File: src/rtl/bsg_pipeline_share_rr.sv
// Round-robin share of one stages_p-deep datapath among reqs_p requesters.
// Drives stage enables and input select, tracks tags, routes results back.
module bsg_pipeline_share_rr #(
  parameter int stages_p     = 3,
  parameter int reqs_p       = 2,
  parameter int tag_width_lp = (reqs_p > 1) ? $clog2(reqs_p) : 1
) (
  input  logic                    clk_i,
  input  logic                    reset_i,
  input  logic [reqs_p-1:0]       v_i,
  output logic [reqs_p-1:0]       ready_and_o,
  output logic [reqs_p-1:0]       sel_one_hot_o,
  output logic [stages_p-1:0]     en_o,
  output logic [reqs_p-1:0]       v_o,
  input  logic [reqs_p-1:0]       ready_and_i,
  output logic [tag_width_lp-1:0] tag_o
);

  typedef logic [tag_width_lp-1:0] tag_t;

  logic [stages_p-1:0]            v_q, v_d;
  logic [stages_p-1:0][tag_width_lp-1:0] tag_q, tag_d;
  tag_t                           last_q, last_d;

  logic                           head_rdy;
  logic                           grant_v;
  tag_t                           winner;
  logic [stages_p-1:0]            full;
  logic [stages_p-1:0]            adv;
  logic [stages_p:0]              v_ext;
  logic [stages_p:0][tag_width_lp-1:0] tag_ext;

  // Round-robin pick: first requesting index after the last winner.
  always_comb begin
    logic found;
    int   idx;
    tag_t cand;
    found  = 1'b0;
    winner = '0;
    idx    = 0;
    cand   = '0;
    for (int i = 1; i <= reqs_p; i++) begin
      idx  = (int'(last_q) + i) % reqs_p;
      cand = tag_t'(idx);
      if (!found && v_i[cand]) begin
        found  = 1'b1;
        winner = cand;
      end
    end
    grant_v = found;
  end

  // Collapse logic: a stage moves unless it and everything below is full
  // while the head result is stuck.
  always_comb begin
    head_rdy = ready_and_i[tag_q[0]];
    full[0]  = v_q[0];
    for (int i = 1; i < stages_p; i++) begin
      full[i] = full[i-1] & v_q[i];
    end
    adv     = {stages_p{head_rdy}} | ~full;
    v_ext   = {grant_v, v_q};
    tag_ext = {winner, tag_q};
    en_o    = v_ext[stages_p:1] & adv;
  end

  // Outputs toward requesters and the datapath input mux.
  always_comb begin
    sel_one_hot_o = '0;
    v_o           = '0;
    for (int k = 0; k < reqs_p; k++) begin
      sel_one_hot_o[k] = grant_v & (winner == tag_t'(k));
      v_o[k]           = v_q[0] & (tag_q[0] == tag_t'(k));
    end
    ready_and_o = sel_one_hot_o & {reqs_p{adv[stages_p-1]}};
    tag_o       = tag_q[0];
  end

  // Next-state for stage valids, tags and round-robin pointer.
  always_comb begin
    v_d    = v_q;
    tag_d  = tag_q;
    last_d = last_q;
    for (int i = 0; i < stages_p; i++) begin
      if (adv[i]) v_d[i] = v_ext[i+1];
      if (en_o[i]) tag_d[i] = tag_ext[i+1];
    end
    if (grant_v && adv[stages_p-1]) last_d = winner;
  end

  // State registers; reset drops all in-flight items.
  always_ff @(posedge clk_i) begin
    if (reset_i) begin
      v_q    <= '0;
      tag_q  <= '0;
      last_q <= tag_t'(reqs_p - 1);
    end else begin
      v_q    <= v_d;
      tag_q  <= tag_d;
      last_q <= last_d;
    end
  end

endmodule

File: config.mk
export PLATFORM = ihp-sg13g2
export DESIGN_NAME = bsg_pipeline_share_rr
export DESIGN_NICKNAME = d
export VERILOG_FILES = /design/src/rtl/bsg_pipeline_share_rr.sv
export SDC_FILE = /design/constraint.sdc
export NUM_CORES = 1
export LEC_CHECK = 0
export BUFFER_PORTS_ARGS = -buffer_cell sg13g2_buf_2
export CORE_AREA = 24 24 87 90
export CTS_BUF_LIST = sg13g2_buf_8
export CTS_CLUSTER_DIAMETER = 80
export DETAILED_ROUTE_END_ITERATION = 6
export DIE_AREA = 0 0 111 114
export PLACE_DENSITY = 0.33
export SYNTH_ARGS = -nofsm -noshare
export SYNTH_HDL_FRONTEND = slang
export SYNTH_SLANG_ARGS = --single-unit
export TNS_END_PERCENT = 10
File: constraint.sdc
create_clock -name clk_i -period 1.2 [get_ports clk_i]
set_input_delay 0.24 -clock clk_i [delete_from_list [all_inputs] [get_ports clk_i]]
set_output_delay 0.24 -clock clk_i [all_outputs]
set_load 0.02 [all_outputs]
# --- Yosys cells after proc, flatten, opt, wreduce, memory -nomap -nowiden ---
# Index checks and enable logic that the tools add are counted.
op_classes:
  order_cmp: 3
  add_sub_neg: 2
  mux: 10
  reduce_logical: 3
  n_bitwise: 12
op_table:
  columns: ["cell", "count"]
  rows:
  - ["$mux W1", 10]
  - ["$and A1 B1 Y1", 6]
  - ["$lt A1 B2 Y1 const B", 3]
  - ["$and A3 B3 Y3", 1]
  - ["$not A3 Y3", 1]
  - ["$or A3 B3 Y3", 1]
  - ["$add A1 B1 Y1 const B", 2]
  - ["$and A2 B2 Y2", 1]
  - ["$logic_and A1 B1 Y1", 2]
  - ["$not A1 Y1", 2]
  - ["$logic_not A1 Y1", 1]
totals:
  regBits: 7
  output_inout_bits: 10
  in_bits: 6
  elab_cells: 37

# --- Depth between registers and ports, before layout ---
# Gate-level depths: netlist of run 1.
logic_depth:
  depth_word: 10
  depth_mapped: 4

# --- Least setup slack after synthesis of run 1 ---
# OpenSTA, ideal clock, no wires.
synth_timing:
  kind: "register to output"
  start: "register tag_q, in the netlist tag_o"
  end: "output ready_and_o[0]"
  path_buffers: 0
  stages_incl_launch_ff: 4
  arrival_ns: 0.748
  slack_ns: 0.212
  path_cell_list: "dfrbpq_1 mux2_2 or2_2 and2_1"
synth_between:
  elab_chain_len: 4
synth_rtl:
  columns: ["element", "line_no", "rtl"]
  rows:
  - ["start: declaration", "22", "logic [stages_p-1:0][tag_width_lp-1:0] tag_q, tag_d;"]
  - ["start signal: assignment", "99", "tag_q <= tag_d;"]
  - ["$mux W1 (implied by the code) (2 in series)", "56", "head_rdy = ready_and_i[tag_q[0]];"]
  - ["$or A3 B3 Y3", "61", "adv = {stages_p{head_rdy}} | ~full;"]
  - ["$and A2 B2 Y2", "75", "ready_and_o = sel_one_hot_o & {reqs_p{adv[stages_p-1]}};"]
  - ["end: declaration", "11", "output logic [reqs_p-1:0] ready_and_o,"]
# Every way passes these cells. The select of a mux whose other input is x is not followed.

# --- Worst setup path after layout of run 1 ---
# Ends and elaborated chain as after synthesis.

==> metrics.txt, run 1 <==
maximum clock path buffer count=2; half-perimeter wire length after placement=1230 microns; post-synthesis instance area=693 sq um; synthesized area divided by synthesized cell count=16.1 sq um; critical path class=reg -> out; path type of the worst min-delay path=reg -> reg; worst IR drop on VDD=2.62 mV; fraction of final layout cells sized beyond drive strength 1=0.358; Area contributors post-synth=dfrbpq_1, nor2b_1, nor2_1; CTS HTree Levels=1; most common flop cell mapped by yosys=dfrbpq_1; Total Power=0.000648 W; minimum clock period after layout=1.13 ns; count of nets after finishing=74; Critical Path Fanout Max=5; setup slack of the critical path after layout=0.0687 ns; detailed-route DRC error count=0; Req. time, crit path=0.96 ns; number of ports placed on the die boundary=16; count of state elements after synthesis=7; number of global-route vias before repair=357; total die area=0.0127 sq mm; leakage power figure=179 nW; grt ovf=0; number of standard cells after synthesis=43; effective utilization at floorplan=0.182; initial antenna violation count=0; global-route wire length before repair=2250 microns; register clock-pin slew on the reported worst setup and hold paths=0.02 ns; Hold-fix buffers, CTS=0; final antenna-violating net count=0; violation count after the first detailed-route iteration=22; detail-routed net length per standard cell=22.4 microns; Die Span Y=114 microns; power per unit of standard cell area=687 mW/mm^2; root buffer cell=buf_8; area growth from synthesis to layout=36.1%; Final Wtd Congestion=0.522; endpoint type of the worst setup path=primary output; final antenna diode count=0; max-cap violations=0; drt total wl=1500 microns; area share of the largest cell type after synthesis=0.495; First-pass DRT Iterations=4; num rows=16; Tap Count=0; slew at the pin closest to its max-slew limit=0.137 ns; TritonCTS clock tree=built; RSZ-0062 raised after global routing=false; worst-case setup slack after placement=0.151 ns; Setup crit start kind=flip-flop; utilization after layout=0.248; arrival time of data at the critical path endpoint=0.89 ns; number of max-fanout violations in the final report=0; run status=finished, final reports clean; number of vias per cell=4.88; final setup violation count=0; Final Hold Viols=0; sequential element share of the synthesized area=0.495; clock latency reported for the late side of the worst-skew pair=0.12 ns; clock tree sinks=7; Netlist cell types=19; CTS Buf Count=3; final hold slack=0.294 ns; max-slew violation count=0; clock tree skew after final layout=0.00165 ns; biggest area consumer among synthesized cells=dfrbpq_1; overall routing resource usage=0.0182; input/output buffers=15; warning count from the yosys run=1; list of most frequent post-synthesis cells=dfrbpq_1, nor2_1, nor2b_1, a21oi_1, and2_1; most common cell in the synthesized netlist=dfrbpq_1; core footprint=0.00380 sq mm; pin count of the biggest net entering global routing=9; die width=111 microns; worst relative slew slack=0.946; maximum clock rate=0.884 GHz; setup tns final=0 ns; post-route fraction of the period consumed by the critical path=0.943; vias after detailed routing=327
[layout by cell type (no fill, tap or decap)]
cell      synthesis  final
nor3_2            1      1
mux2_1            2      2
tiehi             1      7
a21oi_2           1      1
nand2_1           1      1
nor2_1            6      6
inv_1             3      4
nand2b_1          1      1
buf_2             0     15
buf_8             0      3
a21oi_1           4      4
and2_1            4      4
a21o_1            1      1
nor2b_2           1      1
dfrbpq_2          0      1
dfrbpq_1          7      6
or2_2             1      1
nand3_1           1      1
nor2b_1           5      5
o21ai_1           1      1
mux2_2            1      1
[kinds of logic (layout without fill, tap and decap cells)]
logic type,Yosys count,count (layout),synth area share
flops,7,7,0.495
buf+inv,4,22,0.0340
other cells,1,7,0.0105
simple gates,21,21,0.275
mux,3,3,0.0812
compound gates,7,7,0.105
[worst paths after layout]
path,from,to,slack [ns],depth (start not counted)
worst max-delay path,tag_o$_SDFFE_PP0P_,ready_and_o[0],0.07,4
worst min-delay path,tag_ext[2]$_SDFFE_PP0P_,tag_ext[2]$_SDFFE_PP0P_,0.29,2
worst max register to register,tag_o$_SDFFE_PP0P_,tag_ext[2]$_SDFFE_PP0P_,0.33,4
worst min register to register,tag_ext[2]$_SDFFE_PP0P_,tag_ext[2]$_SDFFE_PP0P_,0.29,2
[worst max-delay path: stages, from the launching register on]
cell,delay [ns]
dfrbpq_2,0.20
mux2_2,0.20
or2_2,0.17
and2_1,0.09
buf_2,0.10
[state kept, by name (all words and copies together) (netlist names)]
| register | count |
|---|---|
| v_q | 3 |
| tag_o | 1 |
| last_q | 1 |
| tag_ext | 2 |
[final cells by class]
type                            count  area, sq um
Fill cell                         285         2860
Sequential cell                     7          345
Multi-Input combinational cell     31          319
Timing Repair Buffer               15          136
Clock buffer                        3         70.8
Tie cell                            7         50.8
Inverter                            3         16.3
Clock inverter                      1         5.44
[report_power, final]
| part | switching (W) | internal, W |
|---|---|---|
| registers | 0.00000488 | 0.000326 |
| clock network | 0.0000699 | 0.000186 |
| logic | 0.0000336 | 0.0000274 |
| total | 0.000108 | 0.000540 |
[per-layer routing]
metal / wire length [microns] / part of all wire / GRT usage
Metal3: 954 / 0.63 / 0.0367
Metal4: 20 / 0.013 / 0
Metal2: 528 / 0.35 / 0.0355
Metal5: 0 / 0 / 0
[metrics by stage]
step | std cells | instance area (sq um)
2_1_floorplan | 49 | 737
3_3_place_gp | 63 | 865
3_5_place_dp | 63 | 865
4_1_cts | 67 | 942
5_1_grt | 67 | 943
6_report | 67 | 943
[what timing repair did]
item,CTS,global route
setup buffers,0,0
gates resized for setup,0,1
setup endpoints to repair,0,2
(Power assumes the default switching activity.)
==> run 2, diff against run 1 <==
==> constraint.sdc (replaced) <==
create_clock -name clk_i -period 1.3 [get_ports clk_i]
set_input_delay 0.26 -clock clk_i [delete_from_list [all_inputs] [get_ports clk_i]]
set_output_delay 0.26 -clock clk_i [all_outputs]
set_load 0.02 [all_outputs]
==> run 2 against run 1 <==
- sequential share of layout area fell by 0.12 points
- cell area fell by 0.19%
- global-route usage did not move
- critical path type unchanged
- largest power group unchanged
- highest routed layer unchanged
==> metrics.txt, run 2 (synthesis gave the netlist of run 1 again) <==
worst relative slew slack=0.946; area of the multi-input gates=319 sq um; count of nets after finishing=74; setup tns final=0 ns; total die area=0.0127 sq mm; fraction of final layout cells sized beyond drive strength 1=0.343; First-pass DRT Iterations=4; Final Hold Viols=0; share of power burned in registers=0.511; clock tree skew after final layout=0.00159 ns; global-route wire length before repair=2250 microns; commonest cells after routing, fill and taps aside=buf_2, dfrbpq_1, tiehi; max-cap violations=0; final setup violation count=0; final antenna-violating net count=0; filler-free cell count of the finished design=67; maximum clock rate=0.843 GHz; critical register-to-register path startpoint=tag_o$_SDFFE_PP0P_; power per unit of standard cell area=635 mW/mm^2; number of global-route vias before repair=357; max-slew violation count=0; run status=finished, final reports clean; number of flip-flops in the largest register=3; effective utilization at floorplan=0.182; post-CTS setup buffer count=0; TritonCTS clock tree=built; slew at the pin closest to its max-slew limit=0.137 ns; detailed-route DRC error count=0; Hold-fix buffers, CTS=0; worst IR drop on VDD=2.41 mV; Critical Path Fanout Max=5; clock tree sinks=7; placed cell areas=865 sq um; vias after detailed routing=326; proportion of power drawn by combinational gates=0.094; core footprint=0.00380 sq mm; number of filler cells placed in the layout=286; endpoint type of the worst setup path=primary output; Critical Path Start=tag_o$_SDFFE_PP0P_; input/output buffers=15; Req. time, crit path=1.04 ns; violation count after the first detailed-route iteration=21; endpoint of the worst register-to-register path=tag_ext[2]$_SDFFE_PP0P_; RSZ-0062 raised after global routing=false; cells resized by post-CTS repair=0; clock latency reported for the late side of the worst-skew pair=0.12 ns; arrival time of data at the critical path endpoint=0.93 ns; Final Wtd Congestion=0.522; root buffer cell=buf_8; Die Span Y=114 microns; switching share of total power=0.167; maximum clock path buffer count=2; overall routing resource usage=0.0182; Largest Register=v_q; Worst Reg2Reg Path Length in Cells=4; detail-routed net length per standard cell=22.4 microns; final antenna diode count=0; pin count of the biggest net entering global routing=9; critical path class=reg -> out; net switching power=0.0000999 W; register clock-pin slew on the reported worst setup and hold paths=0.02 ns; internal power component=0.000498 W; proportion of power drawn by the clock network=0.395; initial antenna violation count=0; register-to-register path setup slack=0.39 ns; number of ports placed on the die boundary=16; Setup crit end=ready_and_o[0]; area growth from synthesis to layout=35.9%; number of max-fanout violations in the final report=0; CTS HTree Levels=1; drt total wl=1500 microns; most common cell after layout, fill and taps aside=buf_2; Tap Count=0; worst-case setup slack after placement=0.211 ns; placed cell count=63; grt ovf=0; die width=111 microns; CTS Buf Count=3; path type of the worst min-delay path=reg -> reg; minimum clock period after layout=1.19 ns; post-route fraction of the period consumed by the critical path=0.912; total area of sequential cells=343 sq um; leakage power figure=179 nW; half-perimeter wire length after placement=1230 microns; num rows=16; Total Power=0.000598 W; Setup crit start kind=flip-flop; number of vias per cell=4.87; Post-Layout Inst Area=942 sq um; setup slack of the critical path after layout=0.114 ns
run 2: changes by cell type in the layout (fill, tap and decap cells not counted):
cell,previous run,this run
dfrbpq_2,1,0
dfrbpq_1,6,7
run 2: worst max-delay path, stage by stage (launching register included):
cell      delay, ns
dfrbpq_1       0.22
mux2_2         0.22
or2_2          0.17
and2_1         0.09
buf_2          0.10
run 2: final cells by class:
cell class	count	area share
Clock buffer	3	0.0751
Clock inverter	1	0.00578
Inverter	3	0.0173
Multi-Input combinational cell	31	0.339
Sequential cell	7	0.364
Tie cell	7	0.0539
Timing Repair Buffer	15	0.145
run 2: stage by stage:
stage	util	hold WS [ns]
finish	0.248	0.294
detailed placement	0.228	0.292
global placement	0.228	0.296
floorplan	-	0.270
CTS	0.248	0.301
global route	0.248	0.317
run 2: per-layer routing:
metal | GRT usage | wire (microns) | vias up | part of all wire
Metal1 | - | - | 186 | -
Metal2 | 0.0355 | 536 | 132 | 0.36
Metal3 | 0.0367 | 941 | 8 | 0.63
Metal5 | 0 | 0 | - | 0
Metal4 | 0 | 20 | 0 | 0.013
run 2: power groups by stage:
stage               sequential [W]  combinational, W  clock (W)
floorplan                 0.000307         0.0000345          0
global placement          0.000308         0.0000579          0
detailed placement        0.000308         0.0000573          0
CTS                       0.000306         0.0000575   0.000243
global route              0.000307         0.0000623   0.000255
finish                    0.000306         0.0000564   0.000236
run 2: worst min path at each step:
stage | from | end | slack (ns) | cells after the start
after floorplan | v_q[2]$_SDFFE_PP0P_ | v_q[1]$_SDFFE_PP0P_ | 0.27 | 2
after detailed placement | v_q[2]$_SDFFE_PP0P_ | v_q[1]$_SDFFE_PP0P_ | 0.29 | 2
final | tag_ext[2]$_SDFFE_PP0P_ | tag_ext[2]$_SDFFE_PP0P_ | 0.29 | 2
after global routing | v_q[2]$_SDFFE_PP0P_ | v_q[1]$_SDFFE_PP0P_ | 0.32 | 2
after global placement | v_q[2]$_SDFFE_PP0P_ | v_q[1]$_SDFFE_PP0P_ | 0.30 | 2
after CTS | tag_ext[2]$_SDFFE_PP0P_ | tag_ext[2]$_SDFFE_PP0P_ | 0.30 | 2
==> run 3, diff against run 2 <==
--- a/config.mk
+++ b/config.mk
@@ -5,6 +5,7 @@
 export SDC_FILE = /design/constraint.sdc
 export NUM_CORES = 1
 export LEC_CHECK = 0
+export ABC_AREA = 1
 export BUFFER_PORTS_ARGS = -buffer_cell sg13g2_buf_2
 export CORE_AREA = 24 24 87 90
 export CTS_BUF_LIST = sg13g2_buf_8
==> run 3 against run 2 <==
- via count is 7.1% higher
- die area stayed put
- cell area is 0.39% lower
- setup slack worse by 0.0049 ns
- cell count is 15% higher
- fmax is 0.41% lower
- clock-buffer cell count stayed put
- non-clock buffer count is 1 higher
- routed wire length is 4.0% lower
- sequential power hardly changed
- sequential cell count stayed put
- critical endpoint is now en_o[2]
==> metrics.txt, run 3 <==
number of flip-flops in the largest register=3; violation count after the first detailed-route iteration=30; TritonCTS clock tree=built; drt total wl=1440 microns; max-slew violation count=0; num rows=16; list of most frequent post-synthesis cells=inv_1, nand2_1, nor2_1, a21oi_1, dfrbpq_1; number of gates on the worst path with buffers counted=6; worst path buffer plus inverter count=2; biggest cell delay along the critical path=0.24 ns; cells resized by post-CTS repair=0; Final Wtd Congestion=0.504; Req. time, crit path=1.04 ns; synthesized area divided by synthesized cell count=13.1 sq um; minimum clock period after layout=1.19 ns; number of max-fanout violations in the final report=0; critical path class=reg -> out; Worst Reg2Reg Path Length in Cells=6; kind of cell adding the most delay to the critical path=simple AND/OR/NAND/NOR gates; clock tree sinks=7; Final Hold Viols=0; final antenna-violating net count=0; half-perimeter wire length after placement=1210 microns; post-synthesis instance area=682 sq um; global-route wire length before repair=2380 microns; proportion of synthesized area in mux cells=0; register clock-pin slew on the reported worst setup and hold paths=0.02 ns; CTS HTree Levels=1; initial antenna violation count=0; arrival time of data at the critical path endpoint=0.93 ns; max-cap violations=0; most common flop cell mapped by yosys=dfrbpq_1; root buffer cell=buf_8; clock tree skew after final layout=0.000434 ns; worst IR drop on VDD=1.75 mV; worst hold path cell count=2; fraction of final layout cells sized beyond drive strength 1=0.260; library cell appearing most often on the critical path=nand3_1; slew at the pin closest to its max-slew limit=0.184 ns; simple logic cell fraction of the synthesized area=0.279; clock latency reported for the late side of the worst-skew pair=0.12 ns; number of vias per cell=4.53; post-route Metal2 wirelength=606 microns; Metal4 routed WL=0 microns; overall routing resource usage=0.0187; setup tns final=0 ns; path type of the worst min-delay path=reg -> reg; setup slack of the critical path after layout=0.109 ns; final antenna diode count=0; number of global-route vias before repair=389; post-route fraction of the period consumed by the critical path=0.916; area share of the largest cell type after synthesis=0.503; pin count of the biggest net entering global routing=7; maximum clock path buffer count=2; most common cell in the synthesized netlist=inv_1; endpoint type of the worst setup path=primary output; Compound-Gate Fraction of Synth Area=0.0931; Setup crit start kind=flip-flop; Largest Register=v_q; WL Metal3=832 microns; effective utilization at floorplan=0.179; input/output buffers=15; RSZ-0062 raised after global routing=false; commonest cells after routing, fill and taps aside=buf_2, inv_1, nor2_1, nand2_1; utilization after layout=0.247; vias after detailed routing=349; leakage power figure=177 nW; count of state elements after synthesis=7; number of ports placed on the die boundary=16; Netlist cell types=13; Area contributors post-synth=dfrbpq_1, a21oi_1, inv_1; detailed-route DRC error count=0; worst-case setup slack after placement=0.0810 ns; Die Span Y=114 microns; final setup violation count=0; CTS Buf Count=3; power per unit of standard cell area=638 mW/mm^2; core footprint=0.00380 sq mm; maximum clock rate=0.840 GHz; CP Cell Sequence=nand3_1, nand2_2, nand3_1, nand2b_1, inv_1, buf_2; die width=111 microns; worst relative slew slack=0.927; run status=finished, final reports clean; warning count from the yosys run=1; count of nets after finishing=84; area growth from synthesis to layout=37.5%; Critical Path Fanout Max=5; most common cell after layout, fill and taps aside=buf_2; Tap Count=0; detail-routed net length per standard cell=18.7 microns; number of standard cells after synthesis=52; First-pass DRT Iterations=2; main combinational cell family by area after synthesis=simple AND/OR/NAND/NOR gates; xor and xnor fraction of the mapped netlist area=0; total die area=0.0127 sq mm; library cell contributing the largest single delay on the critical path=dfrbpq_1; sequential element share of the synthesized area=0.503; biggest area consumer among synthesized cells=dfrbpq_1; grt ovf=0
run 3: logic make-up (layout without fill, tap and decap cells):
family	after synthesis	count (layout)
AND/OR/NAND/NOR	24	24
flip-flops	7	7
other	1	7
buffers and inverters	13	32
AO/OA/AOI/OAI	7	7
run 3: through the flow:
step / area [sq um] / cells / hold WS (ns) / power, W
after CTS: 931 / 76 / 0.292 / 0.000608
after global placement: 855 / 72 / 0.287 / 0.000367
after global routing: 938 / 77 / 0.319 / 0.000629
after detailed placement: 855 / 72 / 0.285 / 0.000367
final: 938 / 77 / 0.284 / 0.000598
after floorplan: 726 / 58 / 0.262 / 0.000342
run 3: layer usage:
metal,vias to the layer above,part of all wire,global-route usage
Metal3,0,0.58,0.0347
Metal4,0,0,0
Metal1,204,-,-
Metal5,-,0,0
Metal2,145,0.42,0.0405
run 3: area by class of cell:
class / instances / area [sq um]
multi-input cells: 31 / 254
repair buffers: 16 / 143
tie cells: 7 / 50.8
fillers: 301 / 2860
flip-flops and latches: 7 / 343
inverters: 12 / 70.8
clock inverters: 1 / 5.44
clock buffers: 3 / 70.8
run 3: worst paths after layout:
path,start,end,slack (ns)
min reg2reg,tag_ext[2]$_SDFFE_PP0P_,tag_ext[2]$_SDFFE_PP0P_,0.28
max reg2reg,tag_o$_SDFFE_PP0P_,last_q$_SDFFE_PP1P_,0.35
min,tag_ext[2]$_SDFFE_PP0P_,tag_ext[2]$_SDFFE_PP0P_,0.28
max,tag_o$_SDFFE_PP0P_,en_o[2],0.11
run 3: where the power goes:
part / switching, W / internal (W) / total [W]
Clock: 0.0000633 / 0.000172 / 0.000235
Combinational: 0.0000333 / 0.0000218 / 0.0000551
Sequential: 0.00000493 / 0.000303 / 0.000308
Total: 0.000101 / 0.000497 / 0.000598
run 3: what timing repair did:
action | 4_1_cts | 5_1_grt
endpoints found under the setup margin | 0 | 3
setup buffers | 0 | 1
hold buffers | 0 | 0
run 3: tightest hold or removal path, delay by kind of cell (launching register included):
family	cells	cell delay (ns)
simple gates	1	0.03
compound gates	1	0.05
flops	1	0.17
